<file path="src/rtl/hex_disp_pkg.sv">
// Shared types and constants for the HEX status display.
package hex_disp_pkg;

    localparam int unsigned DIGITS = 6;
    localparam int unsigned KEY_W  = 24;

    // Digit codes 0..15 are hex nibbles; these two are the extra glyphs.
    localparam logic [4:0] CODE_DASH  = 5'd16;
    localparam logic [4:0] CODE_BLANK = 5'd17;

    typedef enum logic [1:0] {
        StIdle  = 2'd0,
        StRun   = 2'd1,
        StFound = 2'd2,
        StFail  = 2'd3
    } disp_state_e;

endpackage

</file>
<file path="src/rtl/segger7.sv">
// Active-low 7-segment decoder, bit order {g,f,e,d,c,b,a}.
// Codes 0..15 give hex glyphs, 16 a dash, anything else blank.
module segger7 (
    input  logic [4:0] code_i,
    output logic [6:0] seg_o
);

    // Glyph lookup.
    always_comb begin
        seg_o = 7'b1111111;
        case (code_i)
            5'd0:    seg_o = 7'b1000000;
            5'd1:    seg_o = 7'b1111001;
            5'd2:    seg_o = 7'b0100100;
            5'd3:    seg_o = 7'b0110000;
            5'd4:    seg_o = 7'b0011001;
            5'd5:    seg_o = 7'b0010010;
            5'd6:    seg_o = 7'b0000010;
            5'd7:    seg_o = 7'b1111000;
            5'd8:    seg_o = 7'b0000000;
            5'd9:    seg_o = 7'b0010000;
            5'd10:   seg_o = 7'b0001000;
            5'd11:   seg_o = 7'b0000011;
            5'd12:   seg_o = 7'b1000110;
            5'd13:   seg_o = 7'b0100001;
            5'd14:   seg_o = 7'b0000110;
            5'd15:   seg_o = 7'b0001110;
            5'd16:   seg_o = 7'b0111111;
            default: seg_o = 7'b1111111;
        endcase
    end

endmodule

</file>
<file path="src/rtl/tick_gen.sv">
// Free-running divider: pulses tick on the last count of each DIV-cycle period.
// The counter sits at zero whenever it is cleared or disabled.
module tick_gen #(
    parameter int unsigned DIV = 2
) (
    input  logic clk,
    input  logic rst,
    input  logic en,
    input  logic clr,
    output logic tick
);

    localparam int unsigned CntW = (DIV > 1) ? $clog2(DIV) : 1;
    localparam logic [CntW-1:0] CntMax = CntW'(DIV - 1);

    logic [CntW-1:0] cnt_q, cnt_d;

    // Next count and wrap pulse.
    always_comb begin
        tick  = en && (cnt_q == CntMax);
        cnt_d = cnt_q;
        if (clr || !en) begin
            cnt_d = '0;
        end else if (tick) begin
            cnt_d = '0;
        end else begin
            cnt_d = cnt_q + 1'b1;
        end
    end

    // Counter register.
    always_ff @(posedge clk) begin
        if (rst) begin
            cnt_q <= '0;
        end else begin
            cnt_q <= cnt_d;
        end
    end

endmodule

</file>
<file path="src/rtl/hex_status_display_ctrl.sv">
// Six-digit HEX status display for the ARC4 key search.
// Optional build macro FOUND_BLINK_EN: blink the found key with half-period BLINK_DIV.
module hex_status_display_ctrl
    import hex_disp_pkg::*;
#(
    parameter int unsigned REFRESH_DIV = 5_000_000,
    parameter int unsigned BLINK_DIV   = 25_000_000
) (
    input  logic             clk,
    input  logic             rst,
    input  logic             start,
    input  logic [KEY_W-1:0] key_live,
    input  logic             found_valid,
    input  logic [KEY_W-1:0] key_found,
    input  logic             fail,
    output logic [6:0]       HEX5,
    output logic [6:0]       HEX4,
    output logic [6:0]       HEX3,
    output logic [6:0]       HEX2,
    output logic [6:0]       HEX1,
    output logic [6:0]       HEX0,
    output logic [1:0]       state_o
);

    if (REFRESH_DIV < 2) begin : g_bad_refresh_div
        $error("REFRESH_DIV must be at least 2");
    end
    if (BLINK_DIV < 2) begin : g_bad_blink_div
        $error("BLINK_DIV must be at least 2");
    end

    disp_state_e      state_q, state_d;
    logic [KEY_W-1:0] key_q, key_d;
    logic [4:0]       code_q [DIGITS];
    logic [4:0]       code_d [DIGITS];
    logic             refresh_tick;
    logic             show_key;

    // Live-key sampling period; restarted by start and parked at zero outside RUN.
    tick_gen #(
        .DIV (REFRESH_DIV)
    ) u_refresh (
        .clk  (clk),
        .rst  (rst),
        .en   (state_q == StRun),
        .clr  (start || (state_d != StRun)),
        .tick (refresh_tick)
    );

`ifdef FOUND_BLINK_EN
    logic blink_tick;
    logic visible_q, visible_d;

    tick_gen #(
        .DIV (BLINK_DIV)
    ) u_blink (
        .clk  (clk),
        .rst  (rst),
        .en   (state_q == StFound),
        .clr  (state_d != StFound),
        .tick (blink_tick)
    );

    // Visible on entry to FOUND, toggled at every blink wrap.
    always_comb begin
        visible_d = visible_q;
        if ((state_d == StFound) && (state_q != StFound)) begin
            visible_d = 1'b1;
        end else if (blink_tick) begin
            visible_d = ~visible_q;
        end
    end

    // Blink flag register.
    always_ff @(posedge clk) begin
        if (rst) begin
            visible_q <= 1'b1;
        end else begin
            visible_q <= visible_d;
        end
    end

    assign show_key = visible_d;
`else
    assign show_key = 1'b1;
`endif

    // Search status and displayed key; start outranks found, found outranks fail.
    always_comb begin
        state_d = state_q;
        key_d   = key_q;
        if (start) begin
            state_d = StRun;
            key_d   = key_live;
        end else if (state_q == StRun) begin
            if (found_valid) begin
                state_d = StFound;
                key_d   = key_found;
            end else if (fail) begin
                state_d = StFail;
            end else if (refresh_tick) begin
                key_d = key_live;
            end
        end
    end

    // Digit codes follow the next state so HEX changes with no extra latency.
    always_comb begin
        for (int i = 0; i < DIGITS; i++) begin
            code_d[i] = CODE_BLANK;
            unique case (state_d)
                StIdle:  code_d[i] = CODE_BLANK;
                StRun:   code_d[i] = {1'b0, key_d[4*i +: 4]};
                StFound: code_d[i] = show_key ? {1'b0, key_d[4*i +: 4]} : CODE_BLANK;
                StFail:  code_d[i] = CODE_DASH;
            endcase
        end
    end

    // State, key and code registers.
    always_ff @(posedge clk) begin
        if (rst) begin
            state_q <= StIdle;
            key_q   <= '0;
            for (int i = 0; i < DIGITS; i++) begin
                code_q[i] <= CODE_BLANK;
            end
        end else begin
            state_q <= state_d;
            key_q   <= key_d;
            for (int i = 0; i < DIGITS; i++) begin
                code_q[i] <= code_d[i];
            end
        end
    end

    assign state_o = state_q;

    segger7 u_seg5 (.code_i(code_q[5]), .seg_o(HEX5));
    segger7 u_seg4 (.code_i(code_q[4]), .seg_o(HEX4));
    segger7 u_seg3 (.code_i(code_q[3]), .seg_o(HEX3));
    segger7 u_seg2 (.code_i(code_q[2]), .seg_o(HEX2));
    segger7 u_seg1 (.code_i(code_q[1]), .seg_o(HEX1));
    segger7 u_seg0 (.code_i(code_q[0]), .seg_o(HEX0));

endmodule

</file>
<file path="config.mk">
export PLATFORM = ihp-sg13g2
export DESIGN_NAME = hex_status_display_ctrl
export DESIGN_NICKNAME = d
export VERILOG_FILES = /design/src/rtl/hex_disp_pkg.sv /design/src/rtl/segger7.sv /design/src/rtl/tick_gen.sv /design/src/rtl/hex_status_display_ctrl.sv
export SDC_FILE = /design/constraint.sdc
export NUM_CORES = 1
export LEC_CHECK = 0
export BUFFER_PORTS_ARGS = -buffer_cell sg13g2_buf_2
export CAP_MARGIN = 15
export CORE_ASPECT_RATIO = 1.1
export CORE_MARGIN = 35
export CORE_UTILIZATION = 45
export CTS_BUF_LIST = sg13g2_buf_4 sg13g2_buf_8
export DETAILED_ROUTE_END_ITERATION = 12
export PLACE_DENSITY = 0.72
export SLEW_MARGIN = 25
export SYNTH_ARGS = -nofsm -noshare
export SYNTH_HDL_FRONTEND = slang
export SYNTH_SLANG_ARGS = --single-unit
</file>
<file path="constraint.sdc">
create_clock -name clk -period 1.64 [get_ports clk]
set_clock_uncertainty 0.2 [all_clocks]
set_input_delay 0.246 -clock clk [delete_from_list [all_inputs] [get_ports clk]]
set_output_delay 0.246 -clock clk [all_outputs]
set_load 0.005 [all_outputs]
</file>
## After elaboration in Yosys (flattened, before gate mapping)

Memories as Yosys holds them, arrays and structs flattened.
Index checks and enable logic that the tools add are counted.

| word-level totals | value |
|---|---|
| flip-flop bits (word level) | 49 |
| RAM bits | 30 |
| ROM bits | 1,344 |
| word-level logic and storage cells | 54 |
| memories | 7 |

| operators by class | value |
|---|---|
| $add $sub $neg | 1 |
| eq/ne operators | 6 |
| muxes and demuxes | 24 |
| bitwise logic cells | 6 |
| reduce and logical (&&, ||, !) cells | 7 |

Memory list:

| name | words | bits a word | read ports | clocked after memory_dff | wr ports | line | text |
|---|---|---|---|---|---|---|---|
| (name not given) | 32 | 7 | 1 | 0 | 0 | segger7.sv:11 | `case (code_i)` |
| (name not given) | 32 | 7 | 1 | 0 | 0 | segger7.sv:11 |  |
| (name not given) | 32 | 7 | 1 | 0 | 0 | segger7.sv:11 |  |
| (name not given) | 32 | 7 | 1 | 0 | 0 | segger7.sv:11 |  |
| (name not given) | 32 | 7 | 1 | 0 | 0 | segger7.sv:11 |  |
| (name not given) | 32 | 7 | 1 | 0 | 0 | segger7.sv:11 |  |
| +1 memories | -- | -- | -- | -- | -- | -- |  |

Operator list:

| operator | count |
|---|---|
| $mux W24 | 5 |
| $pmux W5 S3 | 6 |
| $mux W5 | 6 |
| $add A23 B1 Y23 const B | 1 |
| $eq A23 B23 Y1 const B | 1 |
| $mux W2 | 4 |
| $or A1 B1 Y1 | 6 |
| $eq A2 B1 Y1 const B | 2 |
| $eq A2 B2 Y1 const B | 2 |
| $mux W1 | 3 |
| $reduce_or A3 Y1 | 1 |
| $logic_not A2 Y1 | 1 |
| $logic_or A1 B1 Y1 | 2 |
| $ne A2 B1 Y1 const B | 1 |
| $reduce_or A2 Y1 | 1 |
| $logic_and A1 B1 Y1 | 1 |
| $logic_not A1 Y1 | 1 |

## Longest topological paths before layout

Gate-level depths: netlist (run 1).

| depth | value |
|---|---|
| word-level depth | 9 |
| depth in mapped cells | 9 |

## Modules after synthesis

A second synthesis (run 1) with hierarchy kept.

| unflattened totals | value |
|---|---|
| cells, all modules | 641 |
| area total of the unflattened synthesis | 9,491.9 µm² |

By module, submodules not included:

| module | instances | cells an instance | area an instance (µm²) | seq. area each (µm²) |
|---|---|---|---|---|
| hex_status_display_ctrl | 1 | 226 | 4,088.8 | 2,498.4 |
| tick_gen | 1 | 138 | 2,396.8 | 1,126.7 |
| segger7 (u_seg2 ...) | 4 | 48 | 528.0 | 0.0 |
| segger7 (u_seg1) | 1 | 43 | 478.9 | 0.0 |
| segger7 (u_seg0) | 1 | 42 | 415.5 | 0.0 |

## Least setup slack after synthesis (run 1)

OpenSTA, ideal clock, no wires.

| path | value |
|---|---|
| kind | register -> register |
| start point | register u_refresh.cnt_q[0] |
| end point | memory code_q[0][0] |
| library setup time | 138 ps |
| arrival | 1,278 ps |
| required time | 1,302 ps |
| setup slack | 23 ps |
| cell stages (with the launch flop) | 7 |
| path buffers | 1 |
| clock period less this slack | 1,617 ps |
| path through | dfrbpq_1 -> buf_8 -> and4_2 -> nand3_1 -> nor4_2 -> mux2_2 -> a221oi_1 |

RTL lines:

| element | line | text |
|---|---|---|
| start, declared | tick_gen.sv:16 | `logic [CntW-1:0] cnt_q, cnt_d;` |
| start signal, assigned | tick_gen.sv:36 | `cnt_q <= cnt_d;` |
| end, declared | hex_status_display_ctrl.sv:34 | `logic [4:0] code_q [DIGITS];` |

==> run metrics, run 1 <==
Power per Cell Area 369 nW/um2; Metal2 wire length 11.6 mm; period utilisation layout a little over nine tenths; vias in the first global route 5249; worst slack, placed 0.00434 ns; Final Max Slew Viols 0; remaining max-slew budget at the tightest pin 89.1%; area share of the leading cell type in the synthesized netlist 35.8%; clock-pin slew on the worst setup and hold paths 0.03 ns; placeable core region 21600 um2; total length of routed Metal4 wires 509 um; clock tree root driver cell sg13g2_buf_8; category of the most critical setup path reg2reg; number of antenna diodes 0; dpl hpwl 17.5 mm; horizontal die dimension 213 um; YS warnings 2; utilization of the core after routing 57.0%; Worst Tran Pin Value 0.274 ns; critical path data required time 1.52 ns; switching power summed over all nets 899 uW; total routing usage reported by global routing 5.78%; CTS HTree Levels 4; average wire per cell in the routed design 22.1 um; endpoints failing setup 0; Detailed Routing Iterations Pass 1 4; status complete, but fails checks; fraction of power consumed by combinational cells 15.4%; class of the tightest hold or removal check in2reg; Mapped Avg Cell Area between 10 and 15 um2; layout net count 1014; time the worst path needs with I/O delays and setup 1.56 ns; max-fanout violation count 1; Clock Sinks 74; vias per cell 5.40; maximum number of pins on one net before global-route repair 17; kind of end point of the critical path register; switching power as a share of total power ~20%; leading cell types by total area after synthesis sg13g2_dfrbpq_1 (36%), sg13g2_nor2_1 (9.7%), sg13g2_mux2_1 (8.2%), sg13g2_o21ai_1 (5.6%), sg13g2_a21oi_1 (5.3%); Worst-Skew Late Latency 0.22 ns; internal power summed over all cells 3630 uW; portion of the post-synthesis area used by sequential elements between 30 and 40%; predominant post-synthesis flop cell sg13g2_dfrbpq_1; Starting DRT DRC Count 229; number of clock buffers inserted by TritonCTS 17; effective utilization at floorplan between 40% and 50%; number of instances in the synthesized netlist 750; share of layout cells above drive strength 1 between 15 and 20%; crit path setup slack, layout 0.0844 ns; Area growth syn-to-layout 21.4%; first-pass GRT wire length 32.7 mm; synthesis-stage register bit count 74; total negative setup slack 0 ns; highest net fanout along the worst path 6; I/O pin cnt 97; total count of hold-check failures in the final report 0; Metal3 wire length 9.22 mm; post-synthesis instance area between 10000 and 15000 um2; DRC viols 0; number of antenna violations at the first check in global routing 0; violations in the final reports fanout limit; overflow left after global routing 0; TritonCTS clock tree built; Achievable Freq ~640 MHz; detailed-route wire length roughly 21 mm; static leakage power 0.626 uW; MaxCap Viol Count 0; number of fill cells in the layout 1280; maximum count of clock buffers along a single path 2; sequential fraction of design power between 50% and 60%; dominant cell type by area after synthesis sg13g2_dfrbpq_1; GPL Wtd Cong 0.511; number of library cell types mapped by synthesis 30; die area 48400 um2; CP Launch Type register; proportion of power drawn by the clock network between 20% and 30%; Post-DRT Antenna Nets 0; Worst VDD drop between 4 and 5 mV; number of well taps 0; Site Rows 40; total number of vias 5208; unrepaired setup endpoints after global routing false; buffers added on ports 96; Die Y 227 um; signal arrival time at the worst endpoint between 1 and 1.5 ns
==> power by group through the flow <==
stage	clock, uW	sequential, uW	combinational [uW]
2_1_floorplan	0	2570	484
5_1_grt	1350	2590	781
4_1_cts	1290	2580	696
3_3_place_gp	0	2600	680
6_report	1250	2580	699
3_5_place_dp	0	2600	684
==> final cells by class <==
class	instances	area, um2	area share (%)
Inverter	36	198	1.61
Clock inverter	6	32.7	0.266
Multi-Input combinational cell	575	5830	47.4
Tie cell	74	537	4.37
Clock buffer	17	401	3.26
Sequential cell	74	3630	29.5
Timing Repair Buffer	183	1670	13.6
==> cell usage after synthesis (14+ instances only) <==
cell type        instances
sg13g2_nor2_1          136
sg13g2_dfrbpq_1         74
sg13g2_nand2_1          65
sg13g2_o21ai_1          62
sg13g2_a21oi_1          59
sg13g2_buf_1            54
sg13g2_nand2b_1         47
sg13g2_mux2_1           46
sg13g2_inv_1            36
sg13g2_nor2b_1          23
sg13g2_nand3_1          17
sg13g2_xor2_1           17
sg13g2_mux2_2           16
sg13g2_nor3_1           15
sg13g2_a221oi_1         14
==> layer usage <==
metal | global-route usage [%] | share of wire [%] | up-vias
Metal5 | 0 | 0 | -
Metal4 | 0 | 2.4 | 0
Metal3 | 8.91 | 43 | 82
Metal2 | 14.8 | 54 | 2226
Metal1 | - | - | 2900
==> cells in the final DEF (no fill, tap or decap), drive strengths merged, types with 5 or more instances in the layout <==
cell and count:
buf 194, nor2 136, tiehi 74, dfrbpq 74, nand2 65, o21ai 62, mux2 62, a21oi 59
nand2b 47, inv 42, nor2b 23, nand3 17, xor2 17, nor3 15, a221oi 14, and2 12
nand4 12, xnor2 10, or2 6, dlygate4sd3 6, nor4 6, a21o 5
==> final timing paths <==
| path | to | startpoint | slack, ns | cells past startpoint |
|---|---|---|---|---|
| worst min register to register | u_refresh.cnt_q[22] | u_refresh.cnt_q[22] | 0.14 | 2 |
| worst min-delay path | state_o[0] | rst | 0.03 | 2 |
| worst max register to register | code_q[0][5] | u_refresh.cnt_q[1] | 0.08 | 7 |
| worst max-delay path | code_q[0][5] | u_refresh.cnt_q[1] | 0.08 | 7 |
==> logic make-up (layout without fill, tap and decap cells) <==
family | count (synthesis) | in the layout | share of synthesized area [%]
compound gates | 142 | 142 | 13.7
simple gates | 344 | 344 | 28.1
buf+inv | 100 | 242 | 7.04
mux | 62 | 62 | 11.4
flops | 74 | 74 | 35.8
other cells | 1 | 74 | 0.0717
xor+xnor | 27 | 27 | 3.87
==> stage by stage <==
| stage | instance area, um2 | power, uW | hold slack, ns | std cells |
|---|---|---|---|---|
| floorplan | 10700 | 3050 | 0.107 | 823 |
| detailed placement | 11700 | 3290 | 0.128 | 933 |
| finish | 12300 | 4530 | 0.0308 | 965 |
| global route | 12300 | 4720 | 0.0217 | 965 |
| CTS | 12200 | 4570 | 0.00132 | 963 |
| global placement | 11700 | 3280 | 0.125 | 933 |
==> timing repair <==
action                                  CTS  global route
resized for setup                         1            15
endpoints found under the hold margin     6             0
hold buffers                              6             0
endpoints found under the setup margin   10            62
setup buffers                             1             2
pin swaps                                 0             4
==> sequential cells by signal (all words and copies together) (netlist names) <==
signal,flops
key_q,24
state_o,2
u_refresh.cnt_q,23
code_q,25
==> worst max-delay path, cell delays in order, from the launching register on <==
cell and delay [ns]:
sg13g2_dfrbpq_1 0.18, sg13g2_and4_2 0.20, sg13g2_nand3_1 0.09, sg13g2_buf_2 0.11, sg13g2_nor4_2 0.16, sg13g2_buf_8 0.13, sg13g2_mux2_2 0.18, sg13g2_a221oi_1 0.16
No activity file was read; power rests on OpenSTA's default activity.
==> inputs of run 2 (changes only) <==
Settings changed: CORE_UTILIZATION 45 to 53, PLACE_DENSITY 0.72 to 0.83, REMOVE_ABC_BUFFERS set to 1, SYNTH_HIERARCHICAL set to 1.
==> run metrics, run 2 <==
post-synthesis instance area 9490 um2 (-6.3%); Detailed Routing Iterations Pass 1 5 (+1); Mapped Avg Cell Area 14.8 um2 (+9.7%); endpoints failing setup 3 (+3); number of well taps 0 (unchanged); synthesis-stage register bit count 74 (unchanged); vias per cell 6.23 (+15%); clock tree root driver cell sg13g2_buf_4; Starting DRT DRC Count 635 (+180%); Clock Sinks 74 (unchanged); total length of routed Metal4 wires 2.42 mm (+380%); detailed-route wire length 24.4 mm (+14%); unrepaired setup endpoints after global routing true; dpl hpwl 17.7 mm (+0.97%); highest net fanout along the worst path 8 (+2); Post-DRT Antenna Nets 0 (unchanged); Metal3 wire length 8.96 mm (-2.7%); end of the worst hold path code_q[0][18]; startpoint of the lowest-slack register-to-register path u_refresh/cnt_q[0]; leading cell types in the layout, fill and taps excluded sg13g2_buf_2 (110), sg13g2_o21ai_1 (96), sg13g2_tiehi (74); status complete, but fails checks; registers with the most flip-flops code_q x25, key_q x24, u_refresh/cnt_q x23; layout net count 984 (-3.0%); Worst VDD drop 6.19 mV (+39%); Metal2 wire length 12.9 mm (+12%); logic depth of the worst register-to-register path 9 (+2); post-route standard cell area excluding fillers 12400 um2 (+0.47%); r2r endpoint code_q[0][13]; predominant post-synthesis flop cell sg13g2_dfrbpq_1; first-pass GRT wire length 35.2 mm (+7.5%); category of the most critical setup path reg2reg; leading cell types by total area after synthesis sg13g2_dfrbpq_1 (38%), sg13g2_o21ai_1 (9.2%), sg13g2_a21oi_1 (6.8%), sg13g2_buf_8 (3.7%), sg13g2_a22oi_1 (3.2%); YS warnings 11 (+9); total power draw 4500 uW (-0.63%); most frequent cell after synthesis sg13g2_o21ai_1; most common library cells after synthesis sg13g2_o21ai_1 (96), sg13g2_dfrbpq_1 (74), sg13g2_a21oi_1 (71); total count of hold-check failures in the final report 0 (unchanged); static leakage power 0.411 uW (-34%); buffers added on ports 96 (unchanged); remaining max-slew budget at the tightest pin 84.6% (-4.5 points); Die Y 210 um (-7.5%); portion of the post-synthesis area used by sequential elements 38.2% (+2.4 points); die area 41600 um2 (-14%); placeable core region 17300 um2 (-20%); period utilisation layout 102% (+7.2 points); Worst-Skew Late Latency 0.34 ns (+0.12 ns); Site Rows 36 (-10%); Achievable Freq 598 MHz (-7.0%); Placement Cell Area 10800 um2 (-7.3%); class of the tightest hold or removal check in2reg; dominant cell type by area after synthesis sg13g2_dfrbpq_1; clock-pin slew on the worst setup and hold paths 0.03 ns (about the same); commonest non-fill, non-tap cell in the layout sg13g2_buf_2; worst reg2reg setup slack -0.03 ns (-0.12 ns); overflow left after global routing 0 (unchanged); violations in the final reports fanout limit, setup timing; number of clock buffers inserted by TritonCTS 17 (unchanged); DRC viols 0 (unchanged); worst hold path depth 5 (+3); maximum count of clock buffers along a single path 2 (unchanged); number of flip-flops under the largest register name 25 (unchanged); TritonCTS clock tree built; CTS HTree Levels 4 (unchanged); critical hold path startpoint key_found[15]; signal arrival time at the worst endpoint 1.68 ns (+0.25 ns); area share of the leading cell type in the synthesized netlist 38.2% (+2.4 points); number of antenna diodes 0 (unchanged); number of antenna violations at the first check in global routing 0 (unchanged); total routing usage reported by global routing 7.24% (+1.5 points); Worst Tran Pin Value 0.386 ns (+0.112 ns); number of library cell types mapped by synthesis 41 (+37%); number of instances in the synthesized netlist 641 (-15%); crit path setup slack, layout -0.0330 ns (-0.117 ns); MaxCap Viol Count 0 (unchanged); maximum number of pins on one net before global-route repair 17 (unchanged); time the worst path needs with I/O delays and setup 1.67 ns (+0.117 ns); average wire per cell in the routed design 26.1 um (+18%); critical path data required time 1.65 ns (+0.13 ns); hold slack final 0.0422 ns (+0.0114 ns); Final Max Slew Viols 0 (unchanged); kind of end point of the critical path register; Power per Cell Area 365 nW/um2 (-1.1%); effective utilization at floorplan 54.8% (+7.9 points); CP Launch Type register; register containing the most flip-flops in the final layout code_q; total number of vias 5825 (+12%); GPL Wtd Cong 0.531 (+3.9%); max-fanout violation count 1 (unchanged); vias in the first global route 5329 (+1.5%); I/O pin cnt 97 (unchanged); Area growth syn-to-layout 30.1%; horizontal die dimension 198 um (-7.2%); share of layout cells above drive strength 1 23.2% (+6.4 points)
[run 2: cell count changes in the layout (fill, tap and decap cells not counted), sizes merged, moves of 11 or more]
cell and delta:
nor3 +11, buf +23, nand2 -33, a22oi +26, a21oi +17, mux2 -56
o21ai +34, nand2b -38, nor2 -98, dlygate4sd3 +40, inv +18
[run 2: layout make-up]
cell class | instances | area (um2)
Sequential cell | 74 | 3650
Clock inverter | 6 | 32.7
Tie cell | 74 | 537
Clock buffer | 17 | 392
Timing Repair Buffer | 246 | 2650
Inverter | 54 | 321
Fill cell | 744 | 4960
Multi-Input combinational cell | 464 | 4770
[run 2: cell families (layout without fill, tap and decap cells)]
group	count (synthesis)	after routing	synth area share, %
flip-flops	74	74	38.2
buffers and inverters	101	323	12.2
XOR/XNOR	24	24	3.67
multiplexers	6	6	1.15
AO/OA/AOI/OAI	219	219	22.7
AND/OR/NAND/NOR	215	215	21.9
other	2	74	0.153
[run 2: critical path, stage by stage, from the launching register on]
cell             delay, ns
sg13g2_dfrbpq_1       0.18
sg13g2_and4_2         0.19
sg13g2_and3_2         0.15
sg13g2_and4_1         0.15
sg13g2_nand2b_1       0.09
sg13g2_a21o_2         0.18
sg13g2_buf_4          0.12
sg13g2_a22oi_1        0.10
sg13g2_o21ai_1        0.10
sg13g2_nor2_1         0.09
[run 2: repair_timing]
item                                    CTS  global route
endpoints found under the setup margin   55            84
resized for setup                        15            64
hold endpoints to repair                 49             0
hold buffers                             46             0
setup buffers                             2             6
pin swaps                                 6            24
[run 2: how the worst max path moves through the flow]
stage / startpoint / end / slack (ns)
finish: u_refresh/cnt_q[0] / code_q[0][13] / -0.03
global route: u_refresh/cnt_q[17] / code_q[0][13] / -0.12
CTS: code_q[0][15] / HEX3[3] / 0.003
detailed placement: u_refresh/cnt_q[1] / code_q[0][18] / -0.05
global placement: u_refresh/cnt_q[1] / key_q[11] / 0.005
floorplan: u_refresh/cnt_q[1] / key_q[1] / -0.45
[run 2: metal layers]
layer,GRT usage [%],share of wire (%),vias up
Metal5,0,0.16,-
Metal4,0.632,9.9,10
Metal3,9.60,37,371
Metal2,19.8,53,2628
Metal1,-,-,2816
[run 2: power breakdown]
group	total (uW)	internal (uW)	switching, uW
registers	2570	2520	46.1
logic	708	340	369
clock network	1220	746	478
[run 2: per-stage QoR]
stage          cells  util, %  TNS [ns]  setup slack, ns
2_1_floorplan    666        -    -19.00           -0.447
3_3_place_gp     858     62.4         0          0.00544
3_5_place_dp     858     62.4    -0.891          -0.0518
4_1_cts          929     69.6         0          0.00337
5_1_grt          935     71.4     -3.44           -0.123
6_report         935     71.4   -0.0486          -0.0330
==> inputs of run 3 (changes only) <==
Settings changed: ABC_AREA set to 1, CORE_UTILIZATION 53 to 52.
==> run metrics, run 3 <==
status complete, but fails checks; violations in the final reports fanout limit, setup timing; proportion of power drawn by the clock network 27.8% (+0.6 points); CTS HTree Levels 4 (unchanged); CP Launch Type register; global-route track usage on Metal4 0.0219% (-0.61 points); placeable core region 15700 um2 (-9.1%); GPL Wtd Cong 0.524 (-1.5%); busiest layer in global routing Metal2; vias per cell 5.52 (-11%); Metal2 track demand over resource in global routing 19.7% (-0.16 points); Final Max Slew Viols 0 (unchanged); cell chain of the critical path inv_8 > nor3_2 > nand4_1 > buf_2 > nor3_2 > nand3_1 > nor3_2 > nand3_1 > buf_2 > nor3_2 > buf_2 > nor3_2; share of layout cells above drive strength 1 23.2% (about the same); number of clock buffers inserted by TritonCTS 17 (unchanged); total number of vias 5296 (-9.1%); Detailed Routing Iterations Pass 1 5 (unchanged); class of the tightest hold or removal check in2reg; Worst Tran Pin Value 0.339 ns (-0.0473 ns); period utilisation layout 109% (+6.8 points); vias in the first global route 4995 (-6.3%); delay of the slowest critical-path stage 0.22 ns (+0.03 ns); critical path data required time 1.66 ns (about the same); commonest non-fill, non-tap cell in the layout sg13g2_nand2_1; post-synthesis instance area 8620 um2 (-9.2%); Max stage delay cell, worst path sg13g2_dfrbpq_2; leading cell types in the layout, fill and taps excluded sg13g2_nand2_1 (159), sg13g2_buf_2 (106), sg13g2_tiehi (74); Metal2 wire length 12.4 mm (-4.5%); static leakage power 0.326 uW (-21%); most common library cells after synthesis sg13g2_nand2_1 (162), sg13g2_dfrbpq_1 (74), sg13g2_inv_1 (65); Placement Cell Area 10400 um2 (-3.8%); Clock Sinks 74 (unchanged); number of flip-flops under the largest register name 25 (unchanged); YS warnings 11 (unchanged); max-fanout violation count 1 (unchanged); number of well taps 0 (unchanged); dpl hpwl 17.0 mm (-3.9%); endpoints failing setup 42 (+39); switching power summed over all nets 865 uW (-3.1%); total count of hold-check failures in the final report 0 (unchanged); internal power summed over all cells 3540 uW (-1.8%); remaining max-slew budget at the tightest pin 86.5% (+1.9 points); buffers added on ports 96 (unchanged); predominant post-synthesis flop cell sg13g2_dfrbpq_1; crit path setup slack, layout -0.144 ns (-0.111 ns); TritonCTS clock tree built; highest net fanout along the worst path 3 (-5); number of antenna violations at the first check in global routing 0 (unchanged); Metal3 track utilization from global routing 9.94% (+0.33 points); critical path's most frequent cell sg13g2_nor3_2; hold slack final 0.0125 ns (-0.0297 ns); category of the most critical setup path reg2reg; DRC viols 0 (unchanged); Power per Cell Area 378 nW/um2 (+3.8%); effective utilization at floorplan 54.8% (-0.068 points); clock tree root driver cell sg13g2_buf_4; MaxCap Viol Count 0 (unchanged); maximum number of pins on one net before global-route repair 17 (unchanged); number of library cell types mapped by synthesis 28 (-32%); layout net count 1009 (+2.5%); first-pass GRT wire length 32.6 mm (-7.3%); Post-DRT Antenna Nets 0 (unchanged); die area 39500 um2 (-4.9%); synthesis-stage register bit count 74 (unchanged); post-route standard cell area excluding fillers 11700 um2 (-5.6%); overflow left after global routing 0 (unchanged); Worst-Skew Late Latency 0.33 ns (about the same); horizontal die dimension 193 um (-2.5%); fraction of power consumed by combinational cells 13.8% (-1.9 points); time the worst path needs with I/O delays and setup 1.78 ns (+0.111 ns); Area growth syn-to-layout 35.2%; register containing the most flip-flops in the final layout code_q; Die Y 205 um (-2.5%); most frequent cell after synthesis sg13g2_nand2_1; sequential fraction of design power 58.4% (+1.3 points); Mapped Avg Cell Area 13.0 um2 (-12%); registers with the most flip-flops code_q x25, key_q x24, u_refresh/cnt_q x23; Starting DRT DRC Count 420 (-34%); Site Rows 34 (-5.6%); number of antenna diodes 0 (unchanged); clock-pin slew on the worst setup and hold paths 0.03 ns (about the same); kind of end point of the critical path register; maximum count of clock buffers along a single path 2 (unchanged); switching power as a share of total power 19.6% (-0.21 points); area share of the leading cell type in the synthesized netlist 42.1% (+3.9 points); portion of the post-synthesis area used by sequential elements 42.1% (+3.9 points); Metal3 wire length 8.26 mm (-7.8%); Achievable Freq 560 MHz (-6.2%); Worst VDD drop 8.94 mV (+44%); detailed-route wire length 21.7 mm (-11%); total routing usage reported by global routing 7.17% (-0.075 points); unrepaired setup endpoints after global routing true; leading cell types by total area after synthesis sg13g2_dfrbpq_1 (42%), sg13g2_nand2_1 (14%), sg13g2_nand3_1 (6.4%), sg13g2_a21oi_1 (5.2%), sg13g2_nor2_1 (5.1%); signal arrival time at the worst endpoint 1.80 ns (+0.12 ns); dominant cell type by area after synthesis sg13g2_dfrbpq_1; I/O pin cnt 97 (unchanged); number of instances in the synthesized netlist 662 (+3.3%); average wire per cell in the routed design 22.6 um (-13%); total length of routed Metal4 wires 1.06 mm (-56%)
==> run 3: repair_timing <==
action	CTS	global route
setup buffers	6	3
cloned	0	0
hold buffers	38	1
setup endpoints to repair	72	76
pin swaps	10	8
endpoints found under the hold margin	49	1
gates resized for setup	17	17
==> run 3: cell families after synthesis <==
kind of cell / after synthesis / synth area share (%)
other cells: 2 / 0.168
simple gates: 393 / 38.7
compound gates: 90 / 9.79
flops: 74 / 42.1
buf+inv: 103 / 9.29
==> run 3: area by class of cell <==
class                      instances  area (um2)
sequential                        74        3640
fill                             754        4080
clock inverter                     6        32.7
inverter                          91         582
clock buffer                      17         392
timing repair buffer             215        2240
tie                               74         537
multi-input combinational        483        4230
==> run 3: worst max-delay path, delay by kind of cell (launching register included) <==
family / cells / cell delay [ns]
buf+inv: 4 / 0.39
flops: 1 / 0.22
simple gates: 8 / 0.87
==> run 3: final timing paths <==
path	from	to	slack, ns	depth (start not counted)
min reg2reg	u_refresh/cnt_q[11]	u_refresh/cnt_q[11]	0.13	2
max	u_refresh/cnt_q[2]	u_refresh/cnt_q[19]	-0.14	12
max reg2reg	u_refresh/cnt_q[2]	u_refresh/cnt_q[19]	-0.14	12
min	key_found[3]	key_q[3]	0.01	5
==> run 3: power by group through the flow <==
| stage | clock network, uW | registers [uW] | logic (uW) |
|---|---|---|---|
| after floorplan | 0 | 2590 | 291 |
| after global placement | 0 | 2590 | 509 |
| after detailed placement | 0 | 2600 | 529 |
| after CTS | 1250 | 2570 | 598 |
| after global routing | 1330 | 2580 | 676 |
| final | 1230 | 2570 | 609 |
==> run 3: metal layers <==
metal	up-vias	share of wire (%)
Metal1	2713	-
Metal3	203	38
Metal5	-	0
Metal2	2380	57
Metal4	0	4.9
==> run 3: through the flow <==
stage / total power [uW] / setup TNS (ns) / utilization, % / worst slack [ns] / cells
after detailed placement: 3130 / -2.92 / 66.1 / -0.140 / 891
after CTS: 4420 / -0.945 / 73.6 / -0.140 / 958
after global placement: 3100 / -0.411 / 66.1 / -0.0897 / 891
after floorplan: 2880 / -14.87 / - / -0.354 / 722
after global routing: 4580 / -8.68 / 74.1 / -0.274 / 960
final: 4410 / -1.96 / 74.1 / -0.144 / 960
